--- src/rtl/btn_event.sv ---
// -----------------------------------------------------------------------------
// btn_event
//
// Purpose:
//   Converts the five raw push-buttons into clean, single-cycle events.
//   Each button goes through a 2-flop synchroniser and a debounce filter.
//   up/down produce a pulse on press. If held, they repeat: first after
//   HOLD_CYCLES, then every REPEAT_CYCLES.
//   left/right produce one pulse per press.
//   middle produces middle_p on a short press (on release), or middle_long
//   once after it has been held for HOLD_CYCLES.
//
// Ports:
//   clk          in   system clock
//   rst          in   synchronous active-high reset
//   up, down,    in   raw asynchronous button levels, 1 = pressed
//   left, right,
//   middle
//   btn_level    out  [4:0] debounced levels {middle, right, left, down, up}
//   up_p, down_p out  press pulse plus auto-repeat pulses
//   left_p,      out  press pulse only
//   right_p
//   middle_p     out  short-press pulse, issued on release
//   middle_long  out  long-press pulse, issued while still held
//
// Optional build macro:
//   BTN_REPEAT_ACCEL_EN - up/down halve their repeat interval after 8 repeat
//   pulses within one hold (minimum interval 1).
// -----------------------------------------------------------------------------
module btn_event #(
  parameter int DEBOUNCE_CYCLES = 1000000,
  parameter int HOLD_CYCLES     = 50000000,
  parameter int REPEAT_CYCLES   = 10000000,
  parameter int CNT_W           = 26
) (
  input  logic       clk,
  input  logic       rst,
  input  logic       up,
  input  logic       down,
  input  logic       left,
  input  logic       right,
  input  logic       middle,
  output logic [4:0] btn_level,
  output logic       up_p,
  output logic       down_p,
  output logic       left_p,
  output logic       right_p,
  output logic       middle_p,
  output logic       middle_long
);

  typedef enum logic [1:0] {
    ST_IDLE  = 2'd0,
    ST_PRESS = 2'd1,
    ST_RPT   = 2'd2,
    ST_LONG  = 2'd3
  } state_t;

  localparam logic [CNT_W-1:0] CNT_ZERO  = {CNT_W{1'b0}};
  localparam logic [CNT_W-1:0] CNT_MAX   = {CNT_W{1'b1}};
  localparam logic [CNT_W-1:0] DB_LAST   = CNT_W'(DEBOUNCE_CYCLES - 1);
  localparam logic [CNT_W-1:0] HOLD_LAST = CNT_W'(HOLD_CYCLES - 1);
  localparam logic [CNT_W-1:0] REP_LAST  = CNT_W'(REPEAT_CYCLES - 1);

`ifdef BTN_REPEAT_ACCEL_EN
  localparam int               REP_FAST      = (REPEAT_CYCLES / 2 < 1) ? 1 : REPEAT_CYCLES / 2;
  localparam logic [CNT_W-1:0] REP_FAST_LAST = CNT_W'(REP_FAST - 1);
`endif

  // Saturating increment: the counters stop at all-ones and never wrap.
  function automatic logic [CNT_W-1:0] sat_inc(input logic [CNT_W-1:0] cnt);
    if (cnt == CNT_MAX) begin
      sat_inc = cnt;
    end else begin
      sat_inc = cnt + {{(CNT_W-1){1'b0}}, 1'b1};
    end
  endfunction

  // ---------------------------------------------------------------------------
  // Synchroniser and debounce (bit order {middle, right, left, down, up})
  // ---------------------------------------------------------------------------
  logic [4:0]       raw_s;
  logic [4:0]       s1_r;
  logic [4:0]       s2_r;
  logic [4:0]       stable_r;
  logic [4:0]       stable_d_r;
  logic [4:0]       rise_s;
  logic [CNT_W-1:0] db_cnt_r [5];

  assign raw_s     = {middle, right, left, down, up};
  assign rise_s    = stable_r & ~stable_d_r;
  assign btn_level = stable_r;

  // Two-flop synchroniser, debounce counters and the edge-detect delay.
  always_ff @(posedge clk) begin
    if (rst) begin
      s1_r       <= 5'b0;
      s2_r       <= 5'b0;
      stable_r   <= 5'b0;
      stable_d_r <= 5'b0;
      for (int i = 0; i < 5; i++) begin
        db_cnt_r[i] <= CNT_ZERO;
      end
    end else begin
      s1_r       <= raw_s;
      s2_r       <= s1_r;
      stable_d_r <= stable_r;
      for (int i = 0; i < 5; i++) begin
        // A single agreeing sample restarts the count.
        if (s2_r[i] != stable_r[i]) begin
          if (db_cnt_r[i] == DB_LAST) begin
            stable_r[i] <= s2_r[i];
            db_cnt_r[i] <= CNT_ZERO;
          end else begin
            db_cnt_r[i] <= sat_inc(db_cnt_r[i]);
          end
        end else begin
          db_cnt_r[i] <= CNT_ZERO;
        end
      end
    end
  end

  // ---------------------------------------------------------------------------
  // up/down repeat FSMs (index 0 = up, 1 = down) and middle press FSM
  // ---------------------------------------------------------------------------
  state_t           ud_state_r [2];
  state_t           ud_state_n [2];
  logic [CNT_W-1:0] ud_hold_r  [2];
  logic [CNT_W-1:0] ud_hold_n  [2];
  logic [CNT_W-1:0] ud_rep_r   [2];
  logic [CNT_W-1:0] ud_rep_n   [2];
  logic [CNT_W-1:0] ud_rep_last_s [2];
  logic [1:0]       ud_pulse_n;
  logic [1:0]       ud_pulse_r;
  logic [1:0]       lr_pulse_n;
  logic [1:0]       lr_pulse_r;

  state_t           m_state_r;
  state_t           m_state_n;
  logic [CNT_W-1:0] m_hold_r;
  logic [CNT_W-1:0] m_hold_n;
  logic             m_short_n;
  logic             m_short_r;
  logic             m_long_n;
  logic             m_long_r;

`ifdef BTN_REPEAT_ACCEL_EN
  logic [3:0] ud_acc_r [2];
  logic [3:0] ud_acc_n [2];

  // Repeat interval shortens once 8 repeat pulses were issued in this hold.
  always_comb begin
    for (int i = 0; i < 2; i++) begin
      if (ud_acc_r[i] >= 4'd8) begin
        ud_rep_last_s[i] = REP_FAST_LAST;
      end else begin
        ud_rep_last_s[i] = REP_LAST;
      end
    end
  end
`else
  // Fixed repeat interval.
  always_comb begin
    for (int i = 0; i < 2; i++) begin
      ud_rep_last_s[i] = REP_LAST;
    end
  end
`endif

  // State register: FSM states, counters and all registered pulse outputs.
  always_ff @(posedge clk) begin
    if (rst) begin
      for (int i = 0; i < 2; i++) begin
        ud_state_r[i] <= ST_IDLE;
        ud_hold_r[i]  <= CNT_ZERO;
        ud_rep_r[i]   <= CNT_ZERO;
`ifdef BTN_REPEAT_ACCEL_EN
        ud_acc_r[i]   <= 4'd0;
`endif
      end
      ud_pulse_r <= 2'b0;
      lr_pulse_r <= 2'b0;
      m_state_r  <= ST_IDLE;
      m_hold_r   <= CNT_ZERO;
      m_short_r  <= 1'b0;
      m_long_r   <= 1'b0;
    end else begin
      for (int i = 0; i < 2; i++) begin
        ud_state_r[i] <= ud_state_n[i];
        ud_hold_r[i]  <= ud_hold_n[i];
        ud_rep_r[i]   <= ud_rep_n[i];
`ifdef BTN_REPEAT_ACCEL_EN
        ud_acc_r[i]   <= ud_acc_n[i];
`endif
      end
      ud_pulse_r <= ud_pulse_n;
      lr_pulse_r <= lr_pulse_n;
      m_state_r  <= m_state_n;
      m_hold_r   <= m_hold_n;
      m_short_r  <= m_short_n;
      m_long_r   <= m_long_n;
    end
  end

  // Next-state logic. A release (stable low) always wins over a due pulse.
  always_comb begin
    for (int i = 0; i < 2; i++) begin
      ud_state_n[i] = ud_state_r[i];
      ud_hold_n[i]  = ud_hold_r[i];
      ud_rep_n[i]   = ud_rep_r[i];
`ifdef BTN_REPEAT_ACCEL_EN
      ud_acc_n[i]   = ud_acc_r[i];
`endif
      case (ud_state_r[i])
        ST_IDLE: begin
          ud_hold_n[i] = CNT_ZERO;
          ud_rep_n[i]  = CNT_ZERO;
`ifdef BTN_REPEAT_ACCEL_EN
          ud_acc_n[i]  = 4'd0;
`endif
          if (rise_s[i]) begin
            ud_state_n[i] = ST_PRESS;
          end else begin
            ud_state_n[i] = ST_IDLE;
          end
        end
        ST_PRESS: begin
          if (!stable_r[i]) begin
            ud_state_n[i] = ST_IDLE;
          end else if (ud_hold_r[i] == HOLD_LAST) begin
            ud_state_n[i] = ST_RPT;
            ud_rep_n[i]   = CNT_ZERO;
          end else begin
            ud_hold_n[i] = sat_inc(ud_hold_r[i]);
          end
        end
        ST_RPT: begin
          if (!stable_r[i]) begin
            ud_state_n[i] = ST_IDLE;
          end else if (ud_rep_r[i] == ud_rep_last_s[i]) begin
            ud_rep_n[i] = CNT_ZERO;
`ifdef BTN_REPEAT_ACCEL_EN
            if (ud_acc_r[i] != 4'd15) begin
              ud_acc_n[i] = ud_acc_r[i] + 4'd1;
            end else begin
              ud_acc_n[i] = ud_acc_r[i];
            end
`endif
          end else begin
            ud_rep_n[i] = sat_inc(ud_rep_r[i]);
          end
        end
        default: begin
          ud_state_n[i] = ST_IDLE;
        end
      endcase
    end

    m_state_n = m_state_r;
    m_hold_n  = m_hold_r;
    case (m_state_r)
      ST_IDLE: begin
        m_hold_n = CNT_ZERO;
        if (rise_s[4]) begin
          m_state_n = ST_PRESS;
        end else begin
          m_state_n = ST_IDLE;
        end
      end
      ST_PRESS: begin
        if (!stable_r[4]) begin
          m_state_n = ST_IDLE;
        end else if (m_hold_r == HOLD_LAST) begin
          m_state_n = ST_LONG;
        end else begin
          m_hold_n = sat_inc(m_hold_r);
        end
      end
      ST_LONG: begin
        if (!stable_r[4]) begin
          m_state_n = ST_IDLE;
        end else begin
          m_state_n = ST_LONG;
        end
      end
      default: begin
        m_state_n = ST_IDLE;
      end
    endcase
  end

  // Output logic: which pulses are due on the next clock edge.
  always_comb begin
    for (int i = 0; i < 2; i++) begin
      ud_pulse_n[i] = 1'b0;
      case (ud_state_r[i])
        ST_IDLE:  ud_pulse_n[i] = rise_s[i];
        ST_PRESS: ud_pulse_n[i] = stable_r[i] && (ud_hold_r[i] == HOLD_LAST);
        ST_RPT:   ud_pulse_n[i] = stable_r[i] && (ud_rep_r[i] == ud_rep_last_s[i]);
        default:  ud_pulse_n[i] = 1'b0;
      endcase
    end

    lr_pulse_n = rise_s[3:2];

    m_short_n = 1'b0;
    m_long_n  = 1'b0;
    case (m_state_r)
      ST_PRESS: begin
        m_short_n = !stable_r[4];
        m_long_n  = stable_r[4] && (m_hold_r == HOLD_LAST);
      end
      default: begin
        m_short_n = 1'b0;
        m_long_n  = 1'b0;
      end
    endcase
  end

  assign up_p        = ud_pulse_r[0];
  assign down_p      = ud_pulse_r[1];
  assign left_p      = lr_pulse_r[0];
  assign right_p     = lr_pulse_r[1];
  assign middle_p    = m_short_r;
  assign middle_long = m_long_r;

endmodule

--- config.mk ---
export PLATFORM = ihp-sg13g2
export DESIGN_NAME = btn_event
export DESIGN_NICKNAME = d
export VERILOG_FILES = /design/src/rtl/btn_event.sv
export SDC_FILE = /design/constraint.sdc
export NUM_CORES = 1
export LEC_CHECK = 0
export ABC_AREA = 0
export ABC_CLOCK_PERIOD_IN_PS = 3200
export BUFFER_PORTS_ARGS = -buffer_cell sg13g2_buf_2
export CORE_UTILIZATION = 50
export DETAILED_ROUTE_END_ITERATION = 8
export HOLD_SLACK_MARGIN = 0.05
export PLACE_DENSITY_LB_ADDON = 0.12
export SLEW_MARGIN = 10
export SYNTH_ARGS = -nofsm -noshare
export SYNTH_HDL_FRONTEND = slang
export SYNTH_SLANG_ARGS = --single-unit
--- constraint.sdc ---
create_clock -name clk -period 3.2 [get_ports clk]
set_clock_uncertainty 0.1 [all_clocks]
set_input_delay 0.48 -clock clk [delete_from_list [all_inputs] [get_ports clk]]
set_output_delay 0.48 -clock clk [all_outputs]
set_load 0.05 [all_outputs]
==> load_flow_metrics.sql, run 1 <==
INSERT INTO impl_metrics (metric_group, metric, value, unit) VALUES
('status', 'outcome', 'finished, final reports clean', ''),
('clock_network', 'cts-resized-gates', '0', ''),
('setup_path', 'critical_path_class', 'register to register', ''),
('die', 'core_region_area', '61440', 'um2'),
('synth', 'synthesized_netlist_cell_count', '2061', ''),
('setup_path', 'timing.critical_path.fanout_max', '8', ''),
('synth', 'synth_sequential_area_ratio', '45.49', '%'),
('timing', 'summed_negative_setup_slack_over_all_endpoints', '0', 'ns'),
('clock_network', 'max-clock-path-buffers', '3', ''),
('clock_network', 'clkSlewWorstSetupHoldPaths', '0.03', 'ns'),
('setup_path', 'critical_path.max_stage_delay', '0.37', 'ns'),
('placement', 'port_buffers', '17', ''),
('power_and_ir_drop', 'power_density', '244.7', 'nW/um2'),
('timing', 'tightest_slew', '0.6715', 'ns'),
('timing', 'rsz0062_at_grt', 'no', ''),
('timing', 'max-slew-margin-rel', '73.22', '%'),
('layout', 'syn2layout_area_growth', '5.487', '%'),
('clock_network', 'cts-hold-fix-buffers', '0', ''),
('power_and_ir_drop', 'max-vdd-ir-drop', '3.888', 'mV'),
('synth', 'postSynthRegisterBits', '292', ''),
('power_and_ir_drop', 'totalPowerFinal', '8.118', 'mW'),
('drt', 'wl', '45090', 'um'),
('timing', 'post-route-min-period', '2.247', 'ns'),
('clock_network', 'insertion_delay', '0.31', 'ns'),
('grt', 'initial_antenna_violation_count', '0', ''),
('synth', 'synth.largest_area_cell', 'dfrbpq_1', ''),
('clock_network', 'cts_htree_levels', '3', ''),
('clock_network', 'cts.root.buffer_cell', 'buf_8', ''),
('drt', 'vias', '13050', ''),
('die', 'boundaryPins', '18', ''),
('hold_path', 'hold_class', 'register to register', ''),
('job', 'timing.max_cap.violations', '0', ''),
('drt', 'firstDrtPassIters', '5', ''),
('die', 'die_w', '285.8', 'um'),
('setup_path', 'timing.critical_path.required', '3.28', 'ns'),
('setup_path', 'worst_path_dominant_cell_family', 'simple AND/OR/NAND/NOR gates', ''),
('synth', 'synth_warn', '1', ''),
('grt', 'grt_first_pass_wirelength', '75990', 'um'),
('setup_path', 'critical_path.startpoint_type', 'register', ''),
('synth', 'yosysUniqueCellTypes', '34', ''),
('layout', 'final_nets', '2167', ''),
('grt', 'first_global_vias', '13080', ''),
('die', 'tap_cells', '0', ''),
('synth', 'syn_avg_cell_area', '15.26', 'um2'),
('setup_path', 'crit_chain', 'and4_1 -> nand4_1 -> nor4_1 -> or4_1 -> buf_1 -> buf_1 -> buf_1 -> or3_1 -> a21oi_1', ''),
('timing', 'fanout_violations', '0', ''),
('layout', 'antenna_cells_inserted', '0', ''),
('grt', 'globalRouteTotalUtil', '7.276', '%'),
('synth', 'post_synth_main_area_contributors', 'dfrbpq_1 (45%), nor2_1 (5.0%), o21ai_1 (4.1%), nand4_1 (3.9%), buf_1 (3.8%)', ''),
('die', 'initial_cell_density_of_the_core', '51.18', '%'),
('layout', 'post-route-util', '53.98', '%'),
('timing', 'endpoints_failing_setup', '0', ''),
('setup_path', 'critical_path.most_common_cell', 'buf_1', ''),
('timing', 'final.period_utilization', '70.22', '%'),
('drt', 'final_antenna_net_count', '0', ''),
('die', 'floorplan.rows', '65', ''),
('die', 'die_h', '285.8', 'um'),
('clock_network', 'clock_buffer_count_from_cts', '46', ''),
('timing', 'max_fclk', '445.1', 'MHz'),
('setup_path', 'critical_path_buf_inv_count', '3', ''),
('power_and_ir_drop', 'power.static_leakage', '1894', 'nW'),
('setup_path', 'crit_slowest_cell', 'nand4_1', ''),
('clock_network', 'cts_sinks', '292', ''),
('timing', 'timing_max_transition_violations_final', '0', ''),
('synth', 'netlist_area', '31450', 'um2'),
('drt', 'initialDrtViolationCount', '623', ''),
('drt', 'avgViaCountPerCell', '6.037', ''),
('layout', 'fill_cells', '3432', ''),
('grt', 'gr-total-overflow', '0', ''),
('drt', 'wire_per_inst', '20.85', 'um'),
('setup_path', 'worst_setup_path_end_kind', 'register', ''),
('die', 'design.die.area', '81670', 'um2'),
('timing', 'timing_hold_violations_final', '0', ''),
('layout', 'layout_cell_share_with_drive_strength_beyond_1', '4.487', '%'),
('setup_path', 'worstPathArrival', '2.33', 'ns'),
('synth', 'yosys.area.top_type_share', '45.49', '%'),
('placement', 'hpwlAfterDp', '33320', 'um'),
('clock_network', 'cts_tree', 'done', ''),
('drt', 'drt_drc_violations_left', '0', ''),
('clock_network', 'post-cts-setup-buffer-count', '0', ''),
('grt', 'largest_net_degree_at_the_start_of_global_routing', '9', ''),
('placement', 'globalplace.congestion', '0.4507', '');
through the flow:
stage	cell area [um2]	std cells	setup WS, ns	hold slack, ns
after CTS	33170	2162	0.9873	0.1293
after detailed placement	31130	2112	1.001	0.1182
after floorplan	33560	2352	1.626	0.1144
after global routing	33170	2162	0.7980	0.1340
after global placement	31130	2112	1.099	0.1169
final	33170	2162	0.9531	0.1251
layer usage:
layer	up-vias	global-route usage [%]	routed length [um]	part of all wire (%)
Metal5	-	0	6	0.013
Metal3	198	11.65	19920	44
Metal2	5773	18.02	24240	54
Metal1	7079	-	-	-
Metal4	2	0.02625	922	2.0
layout make-up:
cell class | instances | area [um2] | share of cell area, %
Tie cell | 292 | 2119 | 6.389
Timing Repair Buffer | 85 | 649.6 | 1.958
Clock inverter | 1 | 10.89 | 0.03282
Clock buffer | 49 | 2027 | 6.110
Sequential cell | 292 | 14300 | 43.12
Inverter | 81 | 440.9 | 1.329
Multi-Input combinational cell | 1362 | 13620 | 41.06
sequential cells by signal (all words and copies together) (netlist names):
name	flops
ud_pulse_r	2
lr_pulse_r	2
s1_r	5
ud_rep_r	52
db_cnt_r	130
m_hold_r	26
s2_r	5
ud_hold_r	52
stable_d_r	5
btn_level	5
m_state_r	2
ud_state_r	4
middle_long	1
middle_p	1
final timing paths:
path                            cells after the start       startpoint              end  slack (ns)
worst min-delay path                                1    stable_d_r[3]    lr_pulse_r[1]        0.13
worst min register to register                      1    stable_d_r[3]    lr_pulse_r[1]        0.13
worst max-delay path                                9  ud_hold_r[0][7]  ud_hold_r[0][4]        0.95
worst max register to register                      9  ud_hold_r[0][7]  ud_hold_r[0][4]        0.95
kinds of logic after synthesis:
| logic type | synth area share (%) |
|---|---|
| AND/OR/NAND/NOR | 29.15 |
| flip-flops | 45.49 |
| XOR/XNOR | 4.570 |
| other | 0.02308 |
| multiplexers | 0.8078 |
| AO/OA/AOI/OAI | 8.780 |
| buffers and inverters | 11.18 |
placed cells by master (no fill, tap or decap), types with 15 or more instances in the layout:
| cell type | netlist | routed |
|---|---|---|
| nand4_1 | 112 | 112 |
| buf_2 | 107 | 18 |
| or3_1 | 21 | 21 |
| buf_16 | 0 | 40 |
| nand3_1 | 104 | 104 |
| and3_1 | 39 | 39 |
| and2_1 | 53 | 53 |
| nand3b_1 | 24 | 24 |
| a21oi_1 | 114 | 114 |
| xor2_1 | 64 | 64 |
| nand2_1 | 120 | 120 |
| dfrbpq_1 | 292 | 292 |
| nor2b_1 | 34 | 34 |
| nand2b_1 | 23 | 23 |
| nor3_1 | 72 | 72 |
| and4_1 | 31 | 31 |
| nor4_1 | 57 | 57 |
| buf_1 | 165 | 67 |
| inv_1 | 81 | 81 |
| nor2_1 | 217 | 217 |
| o21ai_1 | 141 | 141 |
| a22oi_1 | 15 | 15 |
| xnor2_1 | 35 | 35 |
| tiehi | 1 | 292 |
synth_stat cells:
cell and instances:
a21o_1 11, a21oi_1 114, a21oi_2 4, a221oi_1 6
a22oi_1 15, and2_1 53, and3_1 39, and4_1 31
buf_1 165, buf_2 107, buf_4 38, buf_8 15
dfrbpq_1 292, inv_1 81, mux2_1 14, nand2_1 120
nand2b_1 23, nand3_1 104, nand3b_1 24, nand4_1 112
nor2_1 217, nor2_2 3, nor2b_1 34, nor3_1 72
nor3_2 8, nor4_1 57, nor4_2 14, o21ai_1 141
or2_1 14, or3_1 21, or4_1 12, tiehi 1
xnor2_1 35, xor2_1 64
worst reg2reg max path, stage delays in order (launching register included):
cell and delay [ns]:
dfrbpq_1 0.25, and4_1 0.21, nand4_1 0.37, nor4_1 0.28, or4_1 0.17, buf_1 0.17, buf_1 0.20, buf_1 0.19
or3_1 0.13, a21oi_1 0.06
where the power goes:
part	internal [mW]	switching (mW)
logic	0.0118	0.0588
registers	4.95	0.00337
clock network	2.02	1.07
Note: power is estimated with default switching activity, not from simulation.
==> run 2, diff against run 1 <==
ABC_AREA = 1   (was 0)
ABC_CLOCK_PERIOD_IN_PS = 2250   (was 3200)
clock period = 2.25 ns   (was 3.2 ns; I/O delays follow)
==> run 2 against run 1 <==
  * Worst hold slack worse by 0.039 ns
  * Fmax grew 1.9%
  * Global-route usage about the same
  * Clock power up 42%
  * Critical path type unchanged
  * Largest power group unchanged
==> load_flow_metrics.sql, run 2 <==
INSERT INTO impl_metrics (metric_group, metric, value, unit) VALUES
('timing', 'tightest_slew', '0.3586', 'ns'),
('power_and_ir_drop', 'swShare', '13.98', '%'),
('timing', 'post-route-min-period', '2.206', 'ns'),
('synth', 'post_synth_main_area_contributors', 'dfrbpq_1 (47%), nand2_1 (7.8%), nor2_1 (7.0%), inv_1 (4.7%), nand3_1 (4.6%)', ''),
('synth', 'ys_top_cells_by_count', 'nand2_1 (327), nor2_1 (294), dfrbpq_1 (292)', ''),
('synth', 'postSynthRegisterBits', '292', ''),
('setup_path', 'timing.critical_path.fanout_max', '8', ''),
('timing', 'endpoints_failing_setup', '0', ''),
('clock_network', 'cts_sinks', '292', ''),
('drt', 'avgViaCountPerCell', '5.339', ''),
('timing', 'rsz0062_at_grt', 'yes', ''),
('setup_path', 'timing.critical_path.required', '2.34', 'ns'),
('power_and_ir_drop', 'share_seq_of_total_power', '61.0', '%'),
('setup_path', 'worst_setup_path_end_kind', 'register', ''),
('setup_path', 'crit_chain', 'nand3_1 -> nor2b_2 -> nand2_2 -> nor2b_2 -> nand3_1 -> nor3_2 -> nand3_1 -> nor4_2 -> nand2_2 -> nor2_2 -> nand2_2 -> nor2b_2 -> nand2_2 -> nor2b_2 -> nand4_1 -> buf_2 -> buf_8 -> nand2b_1', ''),
('grt', 'grt.metal4_usage', '0', '%'),
('power_and_ir_drop', 'power.static_leakage', '1631', 'nW'),
('synth', 'synth.largest_area_cell', 'dfrbpq_1', ''),
('layout', 'syn2layout_area_growth', '18.97', '%'),
('layout', 'post_layout_nonfiller_instances', '2617', ''),
('setup_path', 'worstPathArrival', '2.29', 'ns'),
('timing', 'fanout_violations', '0', ''),
('clock_network', 'max-clock-path-buffers', '3', ''),
('timing', 'timing_max_transition_violations_final', '0', ''),
('grt', 'grt.busiest_layer', 'Metal2', ''),
('layout', 'antenna_cells_inserted', '0', ''),
('drt', 'initialDrtViolationCount', '564', ''),
('synth', 'synth.most_common_cell', 'nand2_1', ''),
('layout', 'layout_top_registers', 'db_cnt_r: 130 flops, ud_hold_r: 52 flops, ud_rep_r: 52 flops', ''),
('layout', 'area.sequential', '14330', 'um2'),
('placement', 'hpwlAfterDp', '33350', 'um'),
('synth', 'synthesized_netlist_cell_count', '2181', ''),
('timing', 'timing.final.ws_setup', '0.04412', 'ns'),
('synth', 'yosys.area.top_type_share', '47.04', '%'),
('grt', 'grt_first_pass_wirelength', '74820', 'um'),
('layout', 'layout_cell_share_with_drive_strength_beyond_1', '13.79', '%'),
('timing', 'max_fclk', '453.3', 'MHz'),
('die', 'core_region_area', '59570', 'um2'),
('timing', 'timing_hold_violations_final', '0', ''),
('layout', 'top_register', 'db_cnt_r', ''),
('die', 'die_h', '281.6', 'um'),
('drt', 'wire_per_inst', '17.54', 'um'),
('clock_network', 'cts_tree', 'done', ''),
('grt', 'globalRouteTotalUtil', '7.254', '%'),
('synth', 'synth_sequential_area_ratio', '47.04', '%'),
('die', 'initial_cell_density_of_the_core', '51.05', '%'),
('grt', 'gr-usage-metal2', '17.76', '%'),
('die', 'die_w', '281.6', 'um'),
('drt', 'vias', '13970', ''),
('die', 'design.die.area', '79310', 'um2'),
('power_and_ir_drop', 'max-vdd-ir-drop', '12.95', 'mV'),
('setup_path', 'crit_slowest_cell', 'dfrbpq_1', ''),
('grt', 'gr-total-overflow', '0', ''),
('grt', 'initial_antenna_violation_count', '0', ''),
('layout', 'number_of_flip_flops_under_the_largest_register_name', '130', ''),
('power_and_ir_drop', 'internal_power', '9.937', 'mW'),
('drt', 'drt_drc_violations_left', '0', ''),
('placement', 'place_worst_setup_slack', '0.0008238', 'ns'),
('layout', 'mostFrequentLayoutCell', 'tiehi', ''),
('clock_network', 'clkSlewWorstSetupHoldPaths', '0.03', 'ns'),
('placement', 'place.detailed.instances', '2480', ''),
('drt', 'final_antenna_net_count', '0', ''),
('clock_network', 'cts.root.buffer_cell', 'buf_8', ''),
('job', 'timing.max_cap.violations', '0', ''),
('setup_path', 'critical_path_class', 'register to register', ''),
('die', 'floorplan.rows', '64', ''),
('layout', 'fill_cells', '3212', ''),
('power_and_ir_drop', 'netSwitchingPower', '1.615', 'mW'),
('power_and_ir_drop', 'power_density', '319.3', 'nW/um2'),
('placement', 'globalplace.congestion', '0.4587', ''),
('setup_path', 'worst_path_dominant_cell_family', 'simple AND/OR/NAND/NOR gates', ''),
('setup_path', 'critical_path.max_stage_delay', '0.19', 'ns'),
('grt', 'first_global_vias', '13620', ''),
('synth', 'synth_warn', '1', ''),
('drt', 'firstDrtPassIters', '4', ''),
('die', 'tap_cells', '0', ''),
('drt', 'wl', '45900', 'um'),
('setup_path', 'critical_path.startpoint_type', 'register', ''),
('placement', 'port_buffers', '17', ''),
('timing', 'max-slew-margin-rel', '85.70', '%'),
('synth', 'yosysUniqueCellTypes', '35', ''),
('layout', 'final_nets', '2622', ''),
('layout', 'most-common-layout-cells', 'tiehi (292), nand2_1 (280), dfrbpq_1 (277), inv_1 (263), nor2_1 (248)', ''),
('synth', 'netlist_area', '30410', 'um2'),
('synth', 'ys.flop_type', 'dfrbpq_1', ''),
('timing', 'holdWs', '0.08630', 'ns'),
('grt', 'largest_net_degree_at_the_start_of_global_routing', '9', ''),
('clock_network', 'clock_buffer_count_from_cts', '46', ''),
('die', 'boundaryPins', '18', ''),
('timing', 'final.period_utilization', '98.04', '%'),
('clock_network', 'cts_htree_levels', '3', ''),
('power_and_ir_drop', 'clock_share_of_power', '37.9', '%'),
('setup_path', 'critical_path_buf_inv_count', '2', ''),
('timing', 'summed_negative_setup_slack_over_all_endpoints', '0', 'ns'),
('hold_path', 'hold_class', 'input port to register', ''),
('status', 'outcome', 'finished, final reports clean', ''),
('synth', 'syn_avg_cell_area', '13.94', 'um2'),
('power_and_ir_drop', 'comb_power_share', '1.1', '%'),
('power_and_ir_drop', 'totalPowerFinal', '11.55', 'mW'),
('clock_network', 'insertion_delay', '0.31', 'ns'),
('layout', 'multi_input_area', '13600', 'um2'),
('grt', 'global_route_metal3_utilization', '11.84', '%');
-- run 2: routing by layer --
layer,vias to the layer above,part of all wire (%),wire length (um)
Metal1,7804,-,-
Metal2,5995,56,25640
Metal5,-,0,0
Metal3,173,42,19430
Metal4,0,1.8,828
-- run 2: worst paths after layout --
path / slack (ns) / to / depth (start not counted) / from
hold / removal: 0.09 / s1_r[3] / 2 / right
setup / recovery: 0.04 / db_cnt_r[0][21] / 18 / db_cnt_r[0][2]
setup reg to reg: 0.04 / db_cnt_r[0][21] / 18 / db_cnt_r[0][2]
hold reg to reg: 0.14 / lr_pulse_r[1] / 1 / stable_d_r[3]
-- run 2: power by group through the flow --
stage / combinational [mW] / sequential, mW / clock (mW)
2_1_floorplan: 0.0895 / 7.10 / 0
3_3_place_gp: 0.118 / 7.10 / 0
3_5_place_dp: 0.119 / 7.11 / 0
4_1_cts: 0.120 / 7.05 / 4.45
5_1_grt: 0.150 / 7.04 / 4.66
6_report: 0.128 / 7.05 / 4.38
-- run 2: cell type report --
cell class / count / area share, %
Clock buffer: 49 / 5.602
Clock inverter: 1 / 0.03009
Inverter: 268 / 4.117
Multi-Input combinational cell: 1460 / 37.58
Sequential cell: 292 / 39.61
Tie cell: 292 / 5.857
Timing Repair Buffer: 255 / 7.206
-- run 2: timing repair --
action,4_1_cts,5_1_grt
hold endpoints to repair,1,0
gates resized for setup,2,224
pin swaps,0,74
setup buffers,0,86
setup endpoints to repair,9,214
hold buffers,1,0
-- run 2: kinds of logic (layout without fill, tap and decap cells) --
family,after synthesis,after routing,share of synthesized area [%]
simple gates,1148,1148,32.39
buf+inv,428,573,9.850
flops,292,292,47.04
compound gates,254,254,7.933
xor+xnor,58,58,2.768
other cells,1,292,0.02387
-- run 2: through the flow --
stage	cell area, um2	utilization (%)
finish	36180	60.74
global route	36180	60.74
CTS	34380	57.71
detailed placement	32320	54.25
global placement	32320	54.25
floorplan	32520	-
==> run 3, diff against run 2 <==
CTS_BUF_LIST = sg13g2_buf_8   (was not set)
==> run 3 against run 2 <==
  * Final cell count hardly changed
  * Non-clock buffer count is 3 lower
  * Power is 13% lower
  * Flip-flop and latch count stayed put
  * Utilization is 1.6 points lower
  * Sequential power hardly changed
  * Register-to-register slack hardly changed
  * Sequential share of layout area is 1.1 points higher
  * Clock power is 33% lower
  * Via count is 0.29% higher
  * Critical path type unchanged
  * Highest routed layer unchanged
==> load_flow_metrics.sql, run 3 (synthesis gave the netlist of run 2 again) <==
INSERT INTO impl_metrics (metric_group, metric, value, unit) VALUES
('die', 'tap_cells', '0', ''),
('timing', 'final.period_utilization', '97.65', '%'),
('layout', 'final_nets', '2619', ''),
('layout', 'post-route-cell-area', '35210', 'um2'),
('grt', 'largest_net_degree_at_the_start_of_global_routing', '9', ''),
('grt', 'gr-total-overflow', '0', ''),
('clock_network', 'cts.root.buffer_cell', 'buf_8', ''),
('timing', 'post-route-min-period', '2.197', 'ns'),
('placement', 'hpwlAfterDp', '33350', 'um'),
('grt', 'gr-usage-metal2', '17.60', '%'),
('timing', 'max-slew-margin-rel', '85.52', '%'),
('drt', 'avgViaCountPerCell', '5.358', ''),
('clock_network', 'clkSlewWorstSetupHoldPaths', '0.03', 'ns'),
('power_and_ir_drop', 'comb_power_share', '1.3', '%'),
('placement', 'globalplace.congestion', '0.4587', ''),
('clock_network', 'max-clock-path-buffers', '3', ''),
('die', 'initial_cell_density_of_the_core', '51.05', '%'),
('clock_network', 'insertion_delay', '0.29', 'ns'),
('grt', 'grt_first_pass_wirelength', '74530', 'um'),
('layout', 'number_of_flip_flops_under_the_largest_register_name', '130', ''),
('status', 'outcome', 'finished, final reports clean', ''),
('timing', 'timing_max_transition_violations_final', '0', ''),
('placement', 'port_buffers', '17', ''),
('layout', 'multi_input_area', '13550', 'um2'),
('layout', 'antenna_cells_inserted', '0', ''),
('power_and_ir_drop', 'power_density', '286.7', 'nW/um2'),
('layout', 'most-common-layout-cells', 'tiehi (292), nand2_1 (285), dfrbpq_1 (275), inv_1 (265), nor2_1 (252)', ''),
('setup_path', 'r2r.worst_path.cells', '19', ''),
('job', 'timing.max_cap.violations', '0', ''),
('grt', 'first_global_vias', '13590', ''),
('power_and_ir_drop', 'totalPowerFinal', '10.09', 'mW'),
('power_and_ir_drop', 'max-vdd-ir-drop', '7.210', 'mV'),
('timing', 'fanout_violations', '0', ''),
('hold_path', 'hold_class', 'input port to register', ''),
('layout', 'layout_top_registers', 'db_cnt_r: 130 flops, ud_hold_r: 52 flops, ud_rep_r: 52 flops', ''),
('timing', 'tightest_slew', '0.3630', 'ns'),
('layout', 'area.sequential', '14340', 'um2'),
('timing', 'holdWs', '0.1020', 'ns'),
('drt', 'final_antenna_net_count', '0', ''),
('power_and_ir_drop', 'swShare', '13.90', '%'),
('placement', 'place.detailed.instances', '2480', ''),
('die', 'boundaryPins', '18', ''),
('drt', 'initialDrtViolationCount', '564', ''),
('hold_path', 'whs_path_depth', '2', ''),
('clock_network', 'cts_sinks', '292', ''),
('power_and_ir_drop', 'internal_power', '8.690', 'mW'),
('layout', 'layout_cell_share_with_drive_strength_beyond_1', '13.42', '%'),
('timing', 'timing_hold_violations_final', '0', ''),
('layout', 'top_register', 'db_cnt_r', ''),
('placement', 'placement.cell_area', '32320', 'um2'),
('layout', 'mostFrequentLayoutCell', 'tiehi', ''),
('die', 'die_w', '281.6', 'um'),
('grt', 'initial_antenna_violation_count', '0', ''),
('timing', 'rsz0062_at_grt', 'yes', ''),
('die', 'design.die.area', '79310', 'um2'),
('die', 'floorplan.rows', '64', ''),
('drt', 'vias', '14010', ''),
('setup_path', 'timing.critical_path.fanout_max', '7', ''),
('grt', 'global_route_metal3_utilization', '11.84', '%'),
('power_and_ir_drop', 'clock_share_of_power', '29.1', '%'),
('layout', 'fill_cells', '3318', ''),
('clock_network', 'clock_buffer_count_from_cts', '46', ''),
('grt', 'grt.metal4_usage', '0', '%'),
('drt', 'wire_per_inst', '17.50', 'um'),
('power_and_ir_drop', 'power.static_leakage', '1658', 'nW'),
('power_and_ir_drop', 'netSwitchingPower', '1.403', 'mW'),
('layout', 'post_layout_nonfiller_instances', '2615', ''),
('clock_network', 'cts_htree_levels', '3', ''),
('timing', 'max_fclk', '455.1', 'MHz'),
('setup_path', 'critical_path.startpoint_type', 'register', ''),
('die', 'core_region_area', '59570', 'um2'),
('grt', 'globalRouteTotalUtil', '7.221', '%'),
('timing', 'summed_negative_setup_slack_over_all_endpoints', '0', 'ns'),
('power_and_ir_drop', 'share_seq_of_total_power', '69.7', '%'),
('setup_path', 'timing.critical_path.required', '2.32', 'ns'),
('timing', 'endpoints_failing_setup', '0', ''),
('layout', 'syn2layout_area_growth', '15.78', '%'),
('drt', 'wl', '45760', 'um'),
('grt', 'grt.busiest_layer', 'Metal2', ''),
('setup_path', 'critical_path_class', 'register to register', ''),
('setup_path', 'worst_setup_path_end_kind', 'register', ''),
('drt', 'drt_drc_violations_left', '0', ''),
('setup_path', 'worstPathArrival', '2.26', 'ns'),
('clock_network', 'cts_tree', 'done', ''),
('drt', 'firstDrtPassIters', '5', ''),
('die', 'die_h', '281.6', 'um');
[run 3: critical path, stage by stage, from the launching register on]
cell      delay (ns)
dfrbpq_2        0.19
nand2_2         0.06
nor3_2          0.13
nand2_2         0.09
nor3_2          0.13
nand2_2         0.10
nor4_2          0.16
nand2_2         0.09
nor2_2          0.09
nand2_2         0.09
nor4_2          0.17
nand2b_2        0.09
nor2_2          0.11
nand2_2         0.08
nand2_2         0.07
buf_8           0.10
inv_8           0.03
buf_8           0.08
nor2_1          0.07
nor3_2          0.04
[run 3: power by group through the flow]
stage / sequential [mW] / clock, mW / combinational [mW]
4_1_cts: 7.03 / 3.00 / 0.119
5_1_grt: 7.03 / 3.21 / 0.148
2_1_floorplan: 7.10 / 0 / 0.0895
3_5_place_dp: 7.11 / 0 / 0.119
3_3_place_gp: 7.10 / 0 / 0.118
6_report: 7.04 / 2.93 / 0.127
[run 3: area by class of cell]
type                            count  area share, %
Clock buffer                       50          3.349
Clock inverter                      1        0.01546
Inverter                          268          4.226
Multi-Input combinational cell   1460          38.49
Sequential cell                   292          40.71
Tie cell                          292          6.019
Timing Repair Buffer              252          7.183
[run 3: timing repair]
action,4_1_cts,5_1_grt
hold buffers,0,0
setup endpoints to repair,9,214
pin swaps,0,75
setup buffers,0,84
hold endpoints to repair,0,0
resized for setup,2,213
[run 3: path summary, 6_finish.rpt]
kind	from	to	slack [ns]
min	up	s1_r[0]	0.10
max reg2reg	ud_hold_r[0][0]	ud_hold_r[0][4]	0.05
max	ud_hold_r[0][0]	ud_hold_r[0][4]	0.05
min reg2reg	stable_d_r[2]	lr_pulse_r[0]	0.15
[run 3: routing by layer]
metal	part of all wire (%)	vias up	wire length, um
Metal1	-	7804	-
Metal2	56	6030	25410
Metal3	43	178	19570
Metal4	1.7	0	785
Metal5	0	-	0
[run 3: metrics by stage]
| step | util [%] | worst slack [ns] |
|---|---|---|
| after floorplan | - | 0.1194 |
| after global placement | 54.25 | 0.06387 |
| after detailed placement | 54.25 | 0.0008238 |
| after CTS | 56.25 | 0.002231 |
| after global routing | 59.11 | -0.1326 |
| final | 59.11 | 0.05289 |
